### config.mk
export PLATFORM = ihp-sg13g2
export DESIGN_NAME = oseq_fill_engine
export DESIGN_NICKNAME = d
export VERILOG_FILES = /design/src/rtl/oseq_pkg.sv /design/src/rtl/oseq_lfsr.sv /design/src/rtl/oseq_fill_engine.sv
export SDC_FILE = /design/constraint.sdc
export NUM_CORES = 1
export LEC_CHECK = 0
export BUFFER_PORTS_ARGS = -buffer_cell sg13g2_buf_2
export CELL_PAD_IN_SITES_DETAIL_PLACEMENT = 1
export CELL_PAD_IN_SITES_GLOBAL_PLACEMENT = 1
export CORE_ASPECT_RATIO = 1.25
export CORE_MARGIN = 30
export CORE_UTILIZATION = 46
export DETAILED_ROUTE_END_ITERATION = 10
export PLACE_DENSITY_LB_ADDON = 0.3
export SYNTH_ARGS = -nofsm -noshare
export SYNTH_HDL_FRONTEND = slang
export SYNTH_SLANG_ARGS = --single-unit
### constraint.sdc
create_clock -name clk -period 1.78 [get_ports clk]
set_input_delay 0.356 -clock clk [delete_from_list [all_inputs] [get_ports clk]]
set_output_delay 0.356 -clock clk [all_outputs]
set_load 0.01 [all_outputs]
### src/rtl/oseq_pkg.sv
// Shared definitions for the Orion sequence fill engine: FSM encodings,
// mode constants and the default LFSR polynomial/seed.
package oseq_pkg;

    typedef enum logic [1:0] {
        ST_IDLE  = 2'd0,
        ST_GEN   = 2'd1,
        ST_WRITE = 2'd2,
        ST_DONE  = 2'd3
    } state_t;

    localparam logic MODE_FILL   = 1'b0;
    localparam logic MODE_APPEND = 1'b1;

    // x^16 + x^14 + x^13 + x^11 + 1, Galois (right-shift) form
    localparam logic [15:0] DEFAULT_TAPS = 16'hB400;
    localparam logic [15:0] DEFAULT_SEED = 16'hBEEF;

endpackage

### src/rtl/oseq_lfsr.sv
// Galois LFSR. A load of zero would lock the register up, so it is
// replaced by the non-zero fallback seed.
module oseq_lfsr
    import oseq_pkg::*;
#(
    parameter int                W    = 16,
    parameter logic [W-1:0]      TAPS = DEFAULT_TAPS,
    parameter logic [W-1:0]      SEED = DEFAULT_SEED
) (
    input  logic         clk,
    input  logic         rst,
    input  logic         step,
    input  logic         load,
    input  logic [W-1:0] load_val,
    output logic [W-1:0] state
);

    logic [W-1:0] state_reg;

    // Load has priority over stepping; one shift per step request
    always_ff @(posedge clk or negedge rst) begin
        if (!rst) begin
            state_reg <= SEED;
        end else if (load) begin
            state_reg <= (load_val == '0) ? SEED : load_val;
        end else if (step) begin
            state_reg <= state_reg[0] ? ((state_reg >> 1) ^ TAPS) : (state_reg >> 1);
        end
    end

    assign state = state_reg;

endmodule

### src/rtl/oseq_fill_engine.sv
// Sequence generator: writes LFSR-derived symbols into the sequence RAM,
// either a fresh FILL from address 0 or a single APPEND at the tail.
module oseq_fill_engine
    import oseq_pkg::*;
#(
    parameter int                 DW     = 4,
    parameter int                 AW     = 5,
    parameter int                 LFSR_W = 16,
    parameter logic [LFSR_W-1:0]  TAPS   = DEFAULT_TAPS,
    parameter logic [LFSR_W-1:0]  SEED   = DEFAULT_SEED
) (
    input  logic              clk,
    input  logic              rst,
    input  logic              start,
    input  logic              mode,
    input  logic [AW:0]       len,
    input  logic              abort,
    input  logic              seed_load,
    input  logic [LFSR_W-1:0] seed_val,
    input  logic              wr_ready,
    output logic              wr_en,
    output logic [AW-1:0]     wr_addr,
    output logic [DW-1:0]     wr_data,
    output logic              busy,
    output logic              done,
    output logic              full,
    output logic [AW:0]       seq_len
);

    localparam int          SLICES    = LFSR_W / DW;
    localparam int          IW        = (SLICES > 1) ? $clog2(SLICES) : 1;
    localparam logic [AW:0] DEPTH_LEN = (AW+1)'(1) << AW;

    state_t            state_reg, state_next;
    logic              mode_reg;
    logic [AW:0]       eff_len_reg;
    logic [AW:0]       cnt_reg;
    logic [AW:0]       seq_len_reg;
    logic [AW-1:0]     addr_reg;
    logic [IW-1:0]     idx_reg;
    logic              wr_en_reg;
    logic [AW-1:0]     wr_addr_reg;
    logic [DW-1:0]     wr_data_reg;
    logic [LFSR_W-1:0] lfsr_state;
    logic [DW-1:0]     slice_arr [SLICES];

    logic in_idle, take_start, load_seed, commit, last_sym, idx_wrap;

    assign in_idle    = (state_reg == ST_IDLE);
    assign load_seed  = in_idle && seed_load;
    assign take_start = in_idle && start && !seed_load && !abort;
    assign commit     = (state_reg == ST_WRITE) && wr_ready && !abort;
    assign idx_wrap   = (idx_reg == IW'(SLICES - 1));
    assign last_sym   = (mode_reg == MODE_APPEND) || ((cnt_reg + (AW+1)'(1)) == eff_len_reg);
    assign full       = (seq_len_reg == DEPTH_LEN);

    // Split the LFSR state into DW-wide symbols, slice 0 in the low bits
    generate
        for (genvar gi = 0; gi < SLICES; gi++) begin : g_slice
            assign slice_arr[gi] = lfsr_state[gi*DW +: DW];
        end
    endgenerate

    oseq_lfsr #(
        .W    (LFSR_W),
        .TAPS (TAPS),
        .SEED (SEED)
    ) u_lfsr (
        .clk      (clk),
        .rst      (rst),
        .step     (commit && idx_wrap),
        .load     (load_seed),
        .load_val (seed_val),
        .state    (lfsr_state)
    );

    // FSM state register
    always_ff @(posedge clk or negedge rst) begin
        if (!rst) state_reg <= ST_IDLE;
        else      state_reg <= state_next;
    end

    // Next-state logic and status decode
    always_comb begin
        state_next = state_reg;
        busy       = 1'b0;
        done       = 1'b0;
        case (state_reg)
            ST_IDLE: begin
                if (take_start)
                    state_next = (mode == MODE_APPEND && full) ? ST_DONE : ST_GEN;
            end
            ST_GEN: begin
                busy       = 1'b1;
                state_next = ST_WRITE;
            end
            ST_WRITE: begin
                busy = 1'b1;
                if (commit)
                    state_next = last_sym ? ST_DONE : ST_GEN;
            end
            ST_DONE: begin
                done       = 1'b1;
                state_next = ST_IDLE;
            end
            default: state_next = ST_IDLE;
        endcase
        if (abort)
            state_next = ST_IDLE;
    end

    // Operation capture, slice index, address and length bookkeeping
    always_ff @(posedge clk or negedge rst) begin
        if (!rst) begin
            mode_reg    <= MODE_FILL;
            eff_len_reg <= '0;
            cnt_reg     <= '0;
            seq_len_reg <= '0;
            addr_reg    <= '0;
            idx_reg     <= '0;
        end else if (take_start) begin
            mode_reg    <= mode;
            eff_len_reg <= (len == '0 || len > DEPTH_LEN) ? DEPTH_LEN : len;
            cnt_reg     <= '0;
            addr_reg    <= (mode == MODE_APPEND) ? seq_len_reg[AW-1:0] : '0;
        end else if (commit) begin
            cnt_reg  <= cnt_reg + (AW+1)'(1);
            addr_reg <= addr_reg + AW'(1);
            idx_reg  <= idx_wrap ? '0 : idx_reg + IW'(1);
            if (last_sym)
                seq_len_reg <= (mode_reg == MODE_APPEND) ? seq_len_reg + (AW+1)'(1) : eff_len_reg;
        end
    end

    // Registered write port: strobe raised in GEN, held through WRITE until accepted
    always_ff @(posedge clk or negedge rst) begin
        if (!rst) begin
            wr_en_reg   <= 1'b0;
            wr_addr_reg <= '0;
            wr_data_reg <= '0;
        end else if (abort) begin
            wr_en_reg <= 1'b0;
        end else if (state_reg == ST_GEN) begin
            wr_en_reg   <= 1'b1;
            wr_addr_reg <= addr_reg;
            wr_data_reg <= slice_arr[idx_reg];
        end else if (commit) begin
            wr_en_reg <= 1'b0;
        end
    end

    assign wr_en   = wr_en_reg;
    assign wr_addr = wr_addr_reg;
    assign wr_data = wr_data_reg;
    assign seq_len = seq_len_reg;

endmodule

==> results of run 1 <==
[final timing paths]
path | cells after the start | slack (ps) | startpoint | endpoint
min in group asynchronous | 1 | 370 | rst | u_lfsr.state[11]$_DFFE_PN1P_
max | 8 | 200 | cnt_reg[0]$_DFFE_PN0P_ | seq_len[0]$_DFFE_PN0P_
min | 2 | 260 | seed_val[3] | u_lfsr.state[3]$_DFFE_PN1P_
min reg2reg | 2 | 290 | wr_data[1]$_DFFE_PN0P_ | wr_data[1]$_DFFE_PN0P_
max in group asynchronous | 3 | 930 | rst | seq_len[5]$_DFFE_PN0P_
max reg2reg | 8 | 200 | cnt_reg[0]$_DFFE_PN0P_ | seq_len[0]$_DFFE_PN0P_
[routing by layer]
layer   vias up  GRT usage (%)  part of all wire [%]
Metal1     1230              -                     -
Metal2     1070           14.4                    56
Metal3       27           8.24                    43
Metal4        0              0                  0.97
Metal5        -              0                     0
[cell type report]
class                   count  area [um^2]
repair buffers             70          599
inverters                  20          109
multi-input cells         207         2310
clock buffers               9          131
clock inverters             2         10.9
flip-flops and latches     54         2650
fillers                   742         5270
[layout by cell type, fill, tap and decap left out, types with 8 or more instances in the layout]
cell type,synthesis,layout
sg13g2_buf_1,12,20
sg13g2_xor2_1,8,8
sg13g2_a21o_1,13,13
sg13g2_nor4_1,8,8
sg13g2_o21ai_1,45,45
sg13g2_xnor2_1,9,9
sg13g2_nand2_1,15,15
sg13g2_nand3_1,15,15
sg13g2_buf_2,0,50
sg13g2_inv_1,20,22
sg13g2_dfrbpq_1,54,54
sg13g2_nor2_1,13,13
sg13g2_a21oi_1,9,9
sg13g2_buf_4,0,9
sg13g2_mux2_1,11,11
[through the flow]
step | area [um^2] | setup WS, ps | power, uW
global placement | 5640 | 297 | 2840
global route | 5810 | 22.7 | 3430
floorplan | 5180 | 413 | 2580
CTS | 5780 | 173 | 3300
detailed placement | 5640 | 207 | 2860
finish | 5810 | 205 | 3270
[cell families (layout without fill, tap and decap cells)]
kind of cell,after synthesis,count (layout),synth area share [%]
compound gates,78,78,15.5
xor+xnor,17,17,4.77
buf+inv,33,101,4.24
flops,54,54,51.1
mux,15,15,6.80
simple gates,97,97,17.6
[worst reg2reg max path: cells and delay by family, from the launching register on]
kind / cells / stage delay (ps)
buf+inv: 2 / 240
flops: 1 / 260
simple gates: 5 / 800
xor+xnor: 1 / 150
[power groups by stage]
stage               Sequential (uW)  Combinational, uW  Clock (uW)
global placement               2230                610           0
floorplan                      2160                416           0
detailed placement             2230                624           0
CTS                            2210                627         458
finish                         2210                614         446
global route                   2240                686         502
==> out/qor.csv, run 1 <==
stage,metric,value,unit
status,status,"complete, no violations",
critical_path,critical path capture point type,register,
critical_path,cells along the critical path,and3_1 -> nand3_1 -> xnor2_1 -> nor4_2 -> buf_2 -> buf_1 -> nand4_1 -> nand3_1,
critical_path,number of buffer and inverter instances along the worst setup path,2,
synth,number of nets in the synthesized netlist,323,
routing,Avg WL per Cell,29.7,um
power_and_ir_drop,Comb pwr share,18.8,%
sta,Max Freq,0.635,GHz
clock_tree,largest buffer count on any clock path,2,
floorplan,number of top-level pins,48,
clock_tree,CTS tree,built,
power_and_ir_drop,VDD IR-drop max,4.20,mV
clock_tree,number of buffers inserted by post-CTS setup repair,0,
floorplan,Die Y,179,um
global_route,overall track demand over capacity in global routing,5.48,%
floorplan,site row count,31,
sta,RSZ-0062 raised after global routing,false,
synth,Seq cells post-synth,54,
critical_path,Worst Path Max Fanout,8,
sta,setup TNS,0,ps
power_and_ir_drop,net switching power,734,uW
clock_tree,number of H-tree branching levels,3,
critical_path,CP peak stage delay,260,ps
placed_design,hpwl dp,8550,um
clock_tree,total of cells resized after clock tree synthesis,0,
synth,Yosys top cell by area,sg13g2_dfrbpq_1,
synth,area fraction of the dominant cell type after synthesis,51.1,%
global_route,antenna violations before repair,0,
placed_design,placed instance count,348,
global_route,vias in the first global route,2487,
final_layout,number of nets in the finished design,391,
floorplan,Taps Inserted,0,
power_and_ir_drop,power density cells,563,nW/um^2
routing,number of detailed-route iterations in the first pass,4,
flow_run,maximum capacitance violations,0,
critical_path,worst path required time,1900,ps
final_layout,post-layout instance count excluding filler cells,362,
synth,top cells by instance count after synthesis,"sg13g2_dfrbpq_1, sg13g2_o21ai_1, sg13g2_inv_1",
global_route,wire length of the first global-routing pass,16900,um
critical_path,cell mode on critical path,sg13g2_nand3_1,
global_route,pin count of the biggest net entering global routing,9,
synth,number of distinct library cell variants in the gate-level netlist after synthesis,31,
critical_path,cell type group with the largest total delay on the critical path,simple AND/OR/NAND/NOR gates,
clock_tree,post-CTS clock slew at the launch and capture registers of the worst setup and hold paths,50,ps
sta,transition at the pin with the smallest max-transition slack,288,ps
routing,Metal3 wire length,4670,um
power_and_ir_drop,Power Internal,2530,uW
routing,ANT nets after route,0,
clock_tree,Clock Latency Late Sink,240,ps
clock_tree,Sink Count,54,
synth,sequential element share of the synthesized area,51.1,%
clock_tree,count of hold buffers inserted by post-cts repair,0,
clock_tree,number of clock buffers inserted by TritonCTS,9,
synth,Yosys warning total,1,
routing,DRC violations left,0,
power_and_ir_drop,leakage power,0.326,uW
floorplan,horizontal die dimension,155,um
sta,final hold viol count,0,
power_and_ir_drop,sequential power share,67.6,%
placed_design,final RePlAce weighted congestion,0.520,
routing,final wirelength,10700,um
sta,max-fanout violation count,0,
synth,most common cell in the netlist,sg13g2_dfrbpq_1,
synth,Cells after Synth,294,
final_layout,final core utilization,52.4,%
routing,per-cell via count in the routed design,6.43,
routing,WL Metal2,5970,um
synth,top post-synthesis cells by area,"sg13g2_dfrbpq_1, sg13g2_o21ai_1, sg13g2_mux2_1, sg13g2_a21o_1, sg13g2_mux4_1",
synth,Post-Syn Area,5180,um^2
sta,ratio of final minimum period to clock period,88.5,%
sta,Slew headroom,88.5,%
final_layout,max FFs per register,16,
global_route,remaining global-route overflow,0,
critical_path,nature of the critical path startpoint,register,
clock_tree,Root Driver,sg13g2_buf_4,
sta,Min Hold Slack,262,ps
final_layout,synthesis-to-layout area growth,12.2,%
sta,final count of pins violating max slew,0,
sta,number of setup violations in the final report,0,
sta,Clock Skew,3.53,ps
min_path,classification of the worst-slack hold path,in2reg,
placed_design,count of buffers from port buffering,47,
synth,top_reg_cell synth,sg13g2_dfrbpq_1,
synth,average footprint of a synthesized cell,17.6,um^2
routing,routed vias,2327,
routing,Metal4 Wirelength,104,um
final_layout,antenna cell count,0,
power_and_ir_drop,power share of the clock group,13.7,%
critical_path,CP arrival,1700,ps
critical_path,Crit-path slowest cell,sg13g2_dfrbpq_1,
floorplan,area of the die,27700,um^2
floorplan,initial cell density of the core,46.7,%
critical_path,critical path start-end classification,reg2reg,
sta,final critical delay including setup and external delays,1580,ps
floorplan,core footprint,11100,um^2
final_layout,fraction of layout instances using a drive strength above 1,17.4,%
routing,1st-iter DRT viols,107,
power_and_ir_drop,Switching Fraction,22.5,%
(Power assumes the default switching activity.)
==> run 2, diff against run 1 <==
CTS_CLUSTER_SIZE = 4   (was not set)
PLACE_DENSITY = 0.86   (was not set)
PLACE_DENSITY_LB_ADDON = not set   (was 0.3)
SETUP_SLACK_MARGIN = 0.1   (was not set)
==> run 2 against run 1 <==
  * Maximum frequency is 2.2% higher
  * Clock power is 1% lower
  * Cell count is 1.7% higher
  * Flip-flop and latch count stayed put
  * Count of clock-buffer cells in the layout stayed put
  * Routed wire length is 1.1% higher
  * Combinational power is 2% higher
  * Global-route usage is 0.069 points higher
==> out/qor.csv, run 2 (same netlist as run 1, synthesis figures left out) <==
stage,metric,value,unit,change
final_layout,synthesis-to-layout area growth,13.0,%,
routing,1st-iter DRT viols,97,,-9.3%
power_and_ir_drop,post-layout total power,3270,uW,+0.14%
floorplan,Taps Inserted,0,,unchanged
routing,final wirelength,10900,um,+1.1%
power_and_ir_drop,Switching Fraction,22.5,%,+0.059 points
floorplan,initial cell density of the core,46.7,%,unchanged
critical_path,Worst Path Max Fanout,8,,unchanged
sta,Slew headroom,86.6,%,-1.9 points
min_path,classification of the worst-slack hold path,in2reg,,
critical_path,CP peak stage delay,260,ps,about the same
global_route,overall track demand over capacity in global routing,5.55,%,+0.069 points
routing,Metal4 Wirelength,222,um,+110%
placed_design,count of buffers from port buffering,47,,unchanged
global_route,vias in the first global route,2494,,+0.28%
placed_design,hpwl dp,8600,um,+0.64%
sta,max-fanout violation count,0,,unchanged
routing,Metal3 wire length,4570,um,-2.1%
critical_path,cells along the critical path,and3_1 -> nand3_1 -> xnor2_1 -> nor4_2 -> buf_2 -> buf_1 -> nand4_1 -> nand3_1,,
flow_run,maximum capacitance violations,0,,unchanged
placed_design,final RePlAce weighted congestion,0.527,,+1.3%
global_route,remaining global-route overflow,0,,unchanged
critical_path,cell type group with the largest total delay on the critical path,simple AND/OR/NAND/NOR gates,,
routing,routed vias,2421,,+4.0%
sta,RSZ-0062 raised after global routing,false,,
global_route,antenna violations before repair,0,,unchanged
power_and_ir_drop,VDD IR-drop max,3.62,mV,-14%
floorplan,area of the die,27700,um^2,unchanged
critical_path,critical path capture point type,register,,
power_and_ir_drop,power share of the clock group,13.4,%,-0.3 points
floorplan,Die Y,179,um,unchanged
critical_path,nature of the critical path startpoint,register,,
critical_path,critical path start-end classification,reg2reg,,
power_and_ir_drop,leakage power,0.319,uW,-2.3%
final_layout,antenna cell count,0,,unchanged
routing,DRC violations left,0,,unchanged
routing,Avg WL per Cell,29.5,um,-0.50%
status,status,"complete, no violations",,
clock_tree,number of clock buffers inserted by TritonCTS,9,,unchanged
routing,number of detailed-route iterations in the first pass,4,,unchanged
power_and_ir_drop,net switching power,737,uW,+0.40%
sta,final count of pins violating max slew,0,,unchanged
sta,setup TNS,0,ps,unchanged
power_and_ir_drop,Comb pwr share,19.1,%,+0.3 points
sta,Max Freq,0.649,GHz,+2.2%
floorplan,site row count,31,,unchanged
clock_tree,Root Driver,sg13g2_buf_4,,
routing,WL Metal2,6080,um,+1.8%
floorplan,core footprint,11100,um^2,unchanged
global_route,wire length of the first global-routing pass,17100,um,+0.98%
clock_tree,number of H-tree branching levels,3,,unchanged
clock_tree,count of hold buffers inserted by post-cts repair,0,,unchanged
final_layout,number of nets in the finished design,397,,+1.5%
routing,per-cell via count in the routed design,6.58,,+2.3%
clock_tree,CTS tree,built,,
floorplan,number of top-level pins,48,,unchanged
final_layout,fraction of layout instances using a drive strength above 1,17.1,%,-0.28 points
clock_tree,Sink Count,54,,unchanged
power_and_ir_drop,Power Internal,2540,uW,about the same
routing,ANT nets after route,0,,unchanged
clock_tree,Clock Latency Late Sink,230,ps,about the same
power_and_ir_drop,power density cells,560,nW/um^2,-0.60%
power_and_ir_drop,sequential power share,67.4,%,-0.2 points
sta,number of setup violations in the final report,0,,unchanged
final_layout,most common library cell in the layout ignoring fill and taps,sg13g2_dfrbpq_1,,
floorplan,horizontal die dimension,155,um,unchanged
critical_path,CP arrival,1650,ps,-50 ps
sta,final hold viol count,0,,unchanged
sta,final critical delay including setup and external delays,1540,ps,-34.0 ps
clock_tree,number of buffers inserted by post-CTS setup repair,0,,unchanged
critical_path,Crit-path slowest cell,sg13g2_dfrbpq_1,,
sta,ratio of final minimum period to clock period,86.6,%,-1.9 points
clock_tree,post-CTS clock slew at the launch and capture registers of the worst setup and hold paths,50,ps,about the same
sta,transition at the pin with the smallest max-transition slack,337,ps,+48.4 ps
clock_tree,largest buffer count on any clock path,2,,unchanged
critical_path,cell mode on critical path,sg13g2_nand3_1,,
final_layout,max FFs per register,16,,unchanged
sta,Clock Skew,5.62,ps,+2.08 ps
critical_path,worst path required time,1890,ps,about the same
critical_path,number of buffer and inverter instances along the worst setup path,2,,unchanged
global_route,pin count of the biggest net entering global routing,9,,unchanged
clock_tree,total of cells resized after clock tree synthesis,0,,unchanged
final_layout,"commonest cells after routing, fill and taps aside","sg13g2_dfrbpq_1, sg13g2_buf_2, sg13g2_o21ai_1, sg13g2_buf_1, sg13g2_inv_1",,
## run 2: cell types whose count changed in the layout (fill, tap and decap cells not counted), sizes merged
cell  delta
buf      +6
## run 2: path summary, 6_finish.rpt
kind                                         from                      endpoint  slack [ps]  cells after the start
setup / recovery           cnt_reg[0]$_DFFE_PN0P_        seq_len[0]$_DFFE_PN0P_         240                      8
setup reg to reg           cnt_reg[0]$_DFFE_PN0P_        seq_len[0]$_DFFE_PN0P_         240                      8
min in group asynchronous                     rst    eff_len_reg[5]$_DFFE_PN0P_         360                      1
hold / removal                        seed_val[2]   u_lfsr.state[2]$_DFFE_PN1P_         270                      2
max in group asynchronous                     rst  u_lfsr.state[15]$_DFFE_PN1P_         970                      3
hold reg to reg            wr_addr[3]$_DFFE_PN0P_        wr_addr[3]$_DFFE_PN0P_         290                      2
## run 2: power groups by stage
stage          Sequential (uW)  Combinational, uW  Clock (uW)
2_1_floorplan             2160                416           0
3_3_place_gp              2220                608           0
3_5_place_dp              2230                629           0
4_1_cts                   2210                635         456
5_1_grt                   2240                703         491
6_report                  2210                627         440
## run 2: cell type report
cell class                      count  area [um^2]
Clock buffer                        9          131
Timing Repair Buffer               76          642
Multi-Input combinational cell    207         2310
Sequential cell                    54         2650
Fill cell                         747         5230
Clock inverter                      2         10.9
Inverter                           20          109
## run 2: stage by stage
stage	hold slack (ps)	utilization [%]	cell area, um^2	worst slack, ps	std cells
finish	271	52.8	5850	239	368
global route	236	52.8	5850	121	368
CTS	252	52.5	5820	207	364
detailed placement	281	51.2	5680	212	353
global placement	273	51.2	5680	267	353
floorplan	271	-	5180	413	294
## run 2: layer usage
| metal | global-route usage [%] | share of wire (%) | vias to the layer above |
|---|---|---|---|
| Metal5 | 0 | 0 | - |
| Metal4 | 0 | 2.0 | 0 |
| Metal3 | 8.13 | 42 | 35 |
| Metal2 | 14.9 | 56 | 1142 |
| Metal1 | - | - | 1244 |
==> run 3, diff against run 2 <==
PLACE_DENSITY = not set   (was 0.86)
PLACE_DENSITY_LB_ADDON = 0.3   (was not set)
==> run 3 against run 2 <==
  * Sequential power about the same
  * Clock power up 2%
  * Combinational power is 2% lower
  * Maximum frequency up 0.50%
  * Critical path type unchanged
  * Setup slack gained 7.7 ps
  * Via count down 4.2%
  * Flip-flop and latch count stayed put
  * Hold slack got worse by 8.4 ps
  * Utilization shrank 0.39 points
  * Die area stayed put
  * First-iteration DRC count rose by 9.3%
  * Count of clock-buffer cells in the layout did not move
==> out/qor.csv, run 3 (same netlist as run 1, synthesis figures left out) <==
stage,metric,value,unit,change
global_route,remaining global-route overflow,0,,unchanged
clock_tree,Clock Latency Late Sink,240,ps,about the same
min_path,classification of the worst-slack hold path,in2reg,,
power_and_ir_drop,leakage power,0.326,uW,+2.4%
critical_path,critical path start-end classification,reg2reg,,
critical_path,Worst Path Max Fanout,8,,unchanged
routing,number of detailed-route iterations in the first pass,4,,unchanged
sta,setup TNS,0,ps,unchanged
sta,post-layout worst setup margin,246,ps,+7.74 ps
clock_tree,largest buffer count on any clock path,2,,unchanged
power_and_ir_drop,VDD IR-drop max,4.20,mV,+16%
sta,ratio of final minimum period to clock period,86.2,%,-0.43 points
global_route,wire length of the first global-routing pass,16900,um,-0.97%
sta,transition at the pin with the smallest max-transition slack,288,ps,-48.4 ps
routing,Avg WL per Cell,29.7,um,+0.50%
placed_design,hpwl dp,8550,um,-0.64%
routing,ANT nets after route,0,,unchanged
final_layout,max FFs per register,16,,unchanged
critical_path,worst path required time,1900,ps,about the same
routing,1st-iter DRT viols,106,,+9.3%
global_route,Metal4 track utilization from global routing,0,%,unchanged
final_layout,number of nets in the finished design,391,,-1.5%
clock_tree,Root Driver,sg13g2_buf_4,,
sta,RSZ-0062 raised after global routing,false,,
floorplan,site row count,31,,unchanged
global_route,pin count of the biggest net entering global routing,9,,unchanged
floorplan,area of the die,27700,um^2,unchanged
status,status,"complete, no violations",,
power_and_ir_drop,post-layout total power,3270,uW,-0.12%
global_route,vias in the first global route,2487,,-0.28%
routing,DRC violations left,0,,unchanged
critical_path,nature of the critical path startpoint,register,,
sta,final count of pins violating max slew,0,,unchanged
global_route,antenna violations before repair,0,,unchanged
power_and_ir_drop,power density cells,563,nW/um^2,+0.63%
global_route,Metal2 global-route usage,14.4,%,-0.47 points
floorplan,number of top-level pins,48,,unchanged
floorplan,Taps Inserted,0,,unchanged
placed_design,final RePlAce weighted congestion,0.520,,-1.3%
global_route,overall track demand over capacity in global routing,5.48,%,-0.069 points
final_layout,most common library cell in the layout ignoring fill and taps,sg13g2_dfrbpq_1,,
sta,Clock Skew,3.56,ps,-2.05 ps
sta,Slew headroom,88.5,%,+1.9 points
floorplan,core footprint,11100,um^2,unchanged
final_layout,sequential standard cell area,2650,um^2,unchanged
clock_tree,number of H-tree branching levels,3,,unchanged
routing,per-cell via count in the routed design,6.41,,-2.6%
sta,max-fanout violation count,0,,unchanged
final_layout,Multi-input gate area,2310,um^2,unchanged
clock_tree,Sink Count,54,,unchanged
routing,routed vias,2320,,-4.2%
final_layout,antenna cell count,0,,unchanged
flow_run,maximum capacitance violations,0,,unchanged
floorplan,initial cell density of the core,46.7,%,unchanged
sta,number of setup violations in the final report,0,,unchanged
floorplan,horizontal die dimension,155,um,unchanged
final_layout,synthesis-to-layout area growth,12.2,%,
routing,final wirelength,10700,um,-1.1%
critical_path,critical path capture point type,register,,
global_route,Metal3 track demand over resource in global routing,8.24,%,+0.11 points
final_layout,"commonest cells after routing, fill and taps aside","sg13g2_dfrbpq_1, sg13g2_buf_2, sg13g2_o21ai_1, sg13g2_inv_1, sg13g2_buf_1",,
sta,Max Freq,0.652,GHz,+0.50%
clock_tree,post-CTS clock slew at the launch and capture registers of the worst setup and hold paths,50,ps,about the same
placed_design,pre-CTS worst setup slack,207,ps,-4.22 ps
clock_tree,count of hold buffers inserted by post-cts repair,0,,unchanged
final_layout,Fill cells,742,,-0.67%
global_route,highest-utilization routing layer at the global route stage,Metal2,,
sta,final critical delay including setup and external delays,1530,ps,-7.74 ps
clock_tree,number of clock buffers inserted by TritonCTS,9,,unchanged
critical_path,CP arrival,1650,ps,about the same
placed_design,count of buffers from port buffering,47,,unchanged
sta,final hold viol count,0,,unchanged
floorplan,Die Y,179,um,unchanged
final_layout,fraction of layout instances using a drive strength above 1,17.7,%,+0.56 points
clock_tree,CTS tree,built,,
-- run 3: path summary, 6_finish.rpt --
check	cells after the start	slack (ps)	to	start
worst max-delay path	8	250	seq_len[0]$_DFFE_PN0P_	cnt_reg[0]$_DFFE_PN0P_
worst min-delay path	2	260	u_lfsr.state[3]$_DFFE_PN1P_	seed_val[3]
worst max register to register	8	250	seq_len[0]$_DFFE_PN0P_	cnt_reg[0]$_DFFE_PN0P_
worst min register to register	2	290	wr_data[1]$_DFFE_PN0P_	wr_data[1]$_DFFE_PN0P_
max in group asynchronous	3	930	seq_len[5]$_DFFE_PN0P_	rst
min in group asynchronous	1	370	u_lfsr.state[11]$_DFFE_PN1P_	rst
-- run 3: layout make-up --
type                            instances  share of cell area, %
Clock buffer                            9                   2.25
Timing Repair Buffer                   70                   10.3
Multi-Input combinational cell        207                   39.8
Sequential cell                        54                   45.6
Clock inverter                          2                  0.188
Inverter                               20                   1.88
-- run 3: critical path: stages, from the launching register on --
cell	delay (ps)
sg13g2_dfrbpq_1	260
sg13g2_and3_2	240
sg13g2_nand3_1	180
sg13g2_xnor2_1	150
sg13g2_nor4_2	150
sg13g2_buf_2	140
sg13g2_buf_1	100
sg13g2_nand4_1	120
sg13g2_nand3_1	70
-- run 3: stage by stage --
stage | instance area (um^2) | utilization (%) | hold slack [ps] | std cells
floorplan | 5180 | - | 271 | 294
global placement | 5640 | 50.9 | 274 | 348
detailed placement | 5640 | 50.9 | 278 | 348
CTS | 5780 | 52.2 | 253 | 359
global route | 5810 | 52.4 | 238 | 362
finish | 5810 | 52.4 | 262 | 362
-- run 3: routing by layer --
layer / vias to the layer above / wire length, um / part of all wire [%]
Metal4: 0 / 102 / 0.95
Metal2: 1062 / 5960 / 55
Metal1: 1231 / - / -
Metal3: 27 / 4690 / 44
Metal5: - / 0 / 0
-- run 3: repair_timing --
| action | in CTS | in global routing |
|---|---|---|
| resized for setup | 0 | 1 |
| setup endpoints to repair | 0 | 6 |
| setup buffers | 0 | 3 |
-- run 3: where the power goes --
part | internal (uW) | switching [uW]
logic | 345 | 269
clock network | 190 | 257
registers | 2000 | 209
total | 2530 | 735
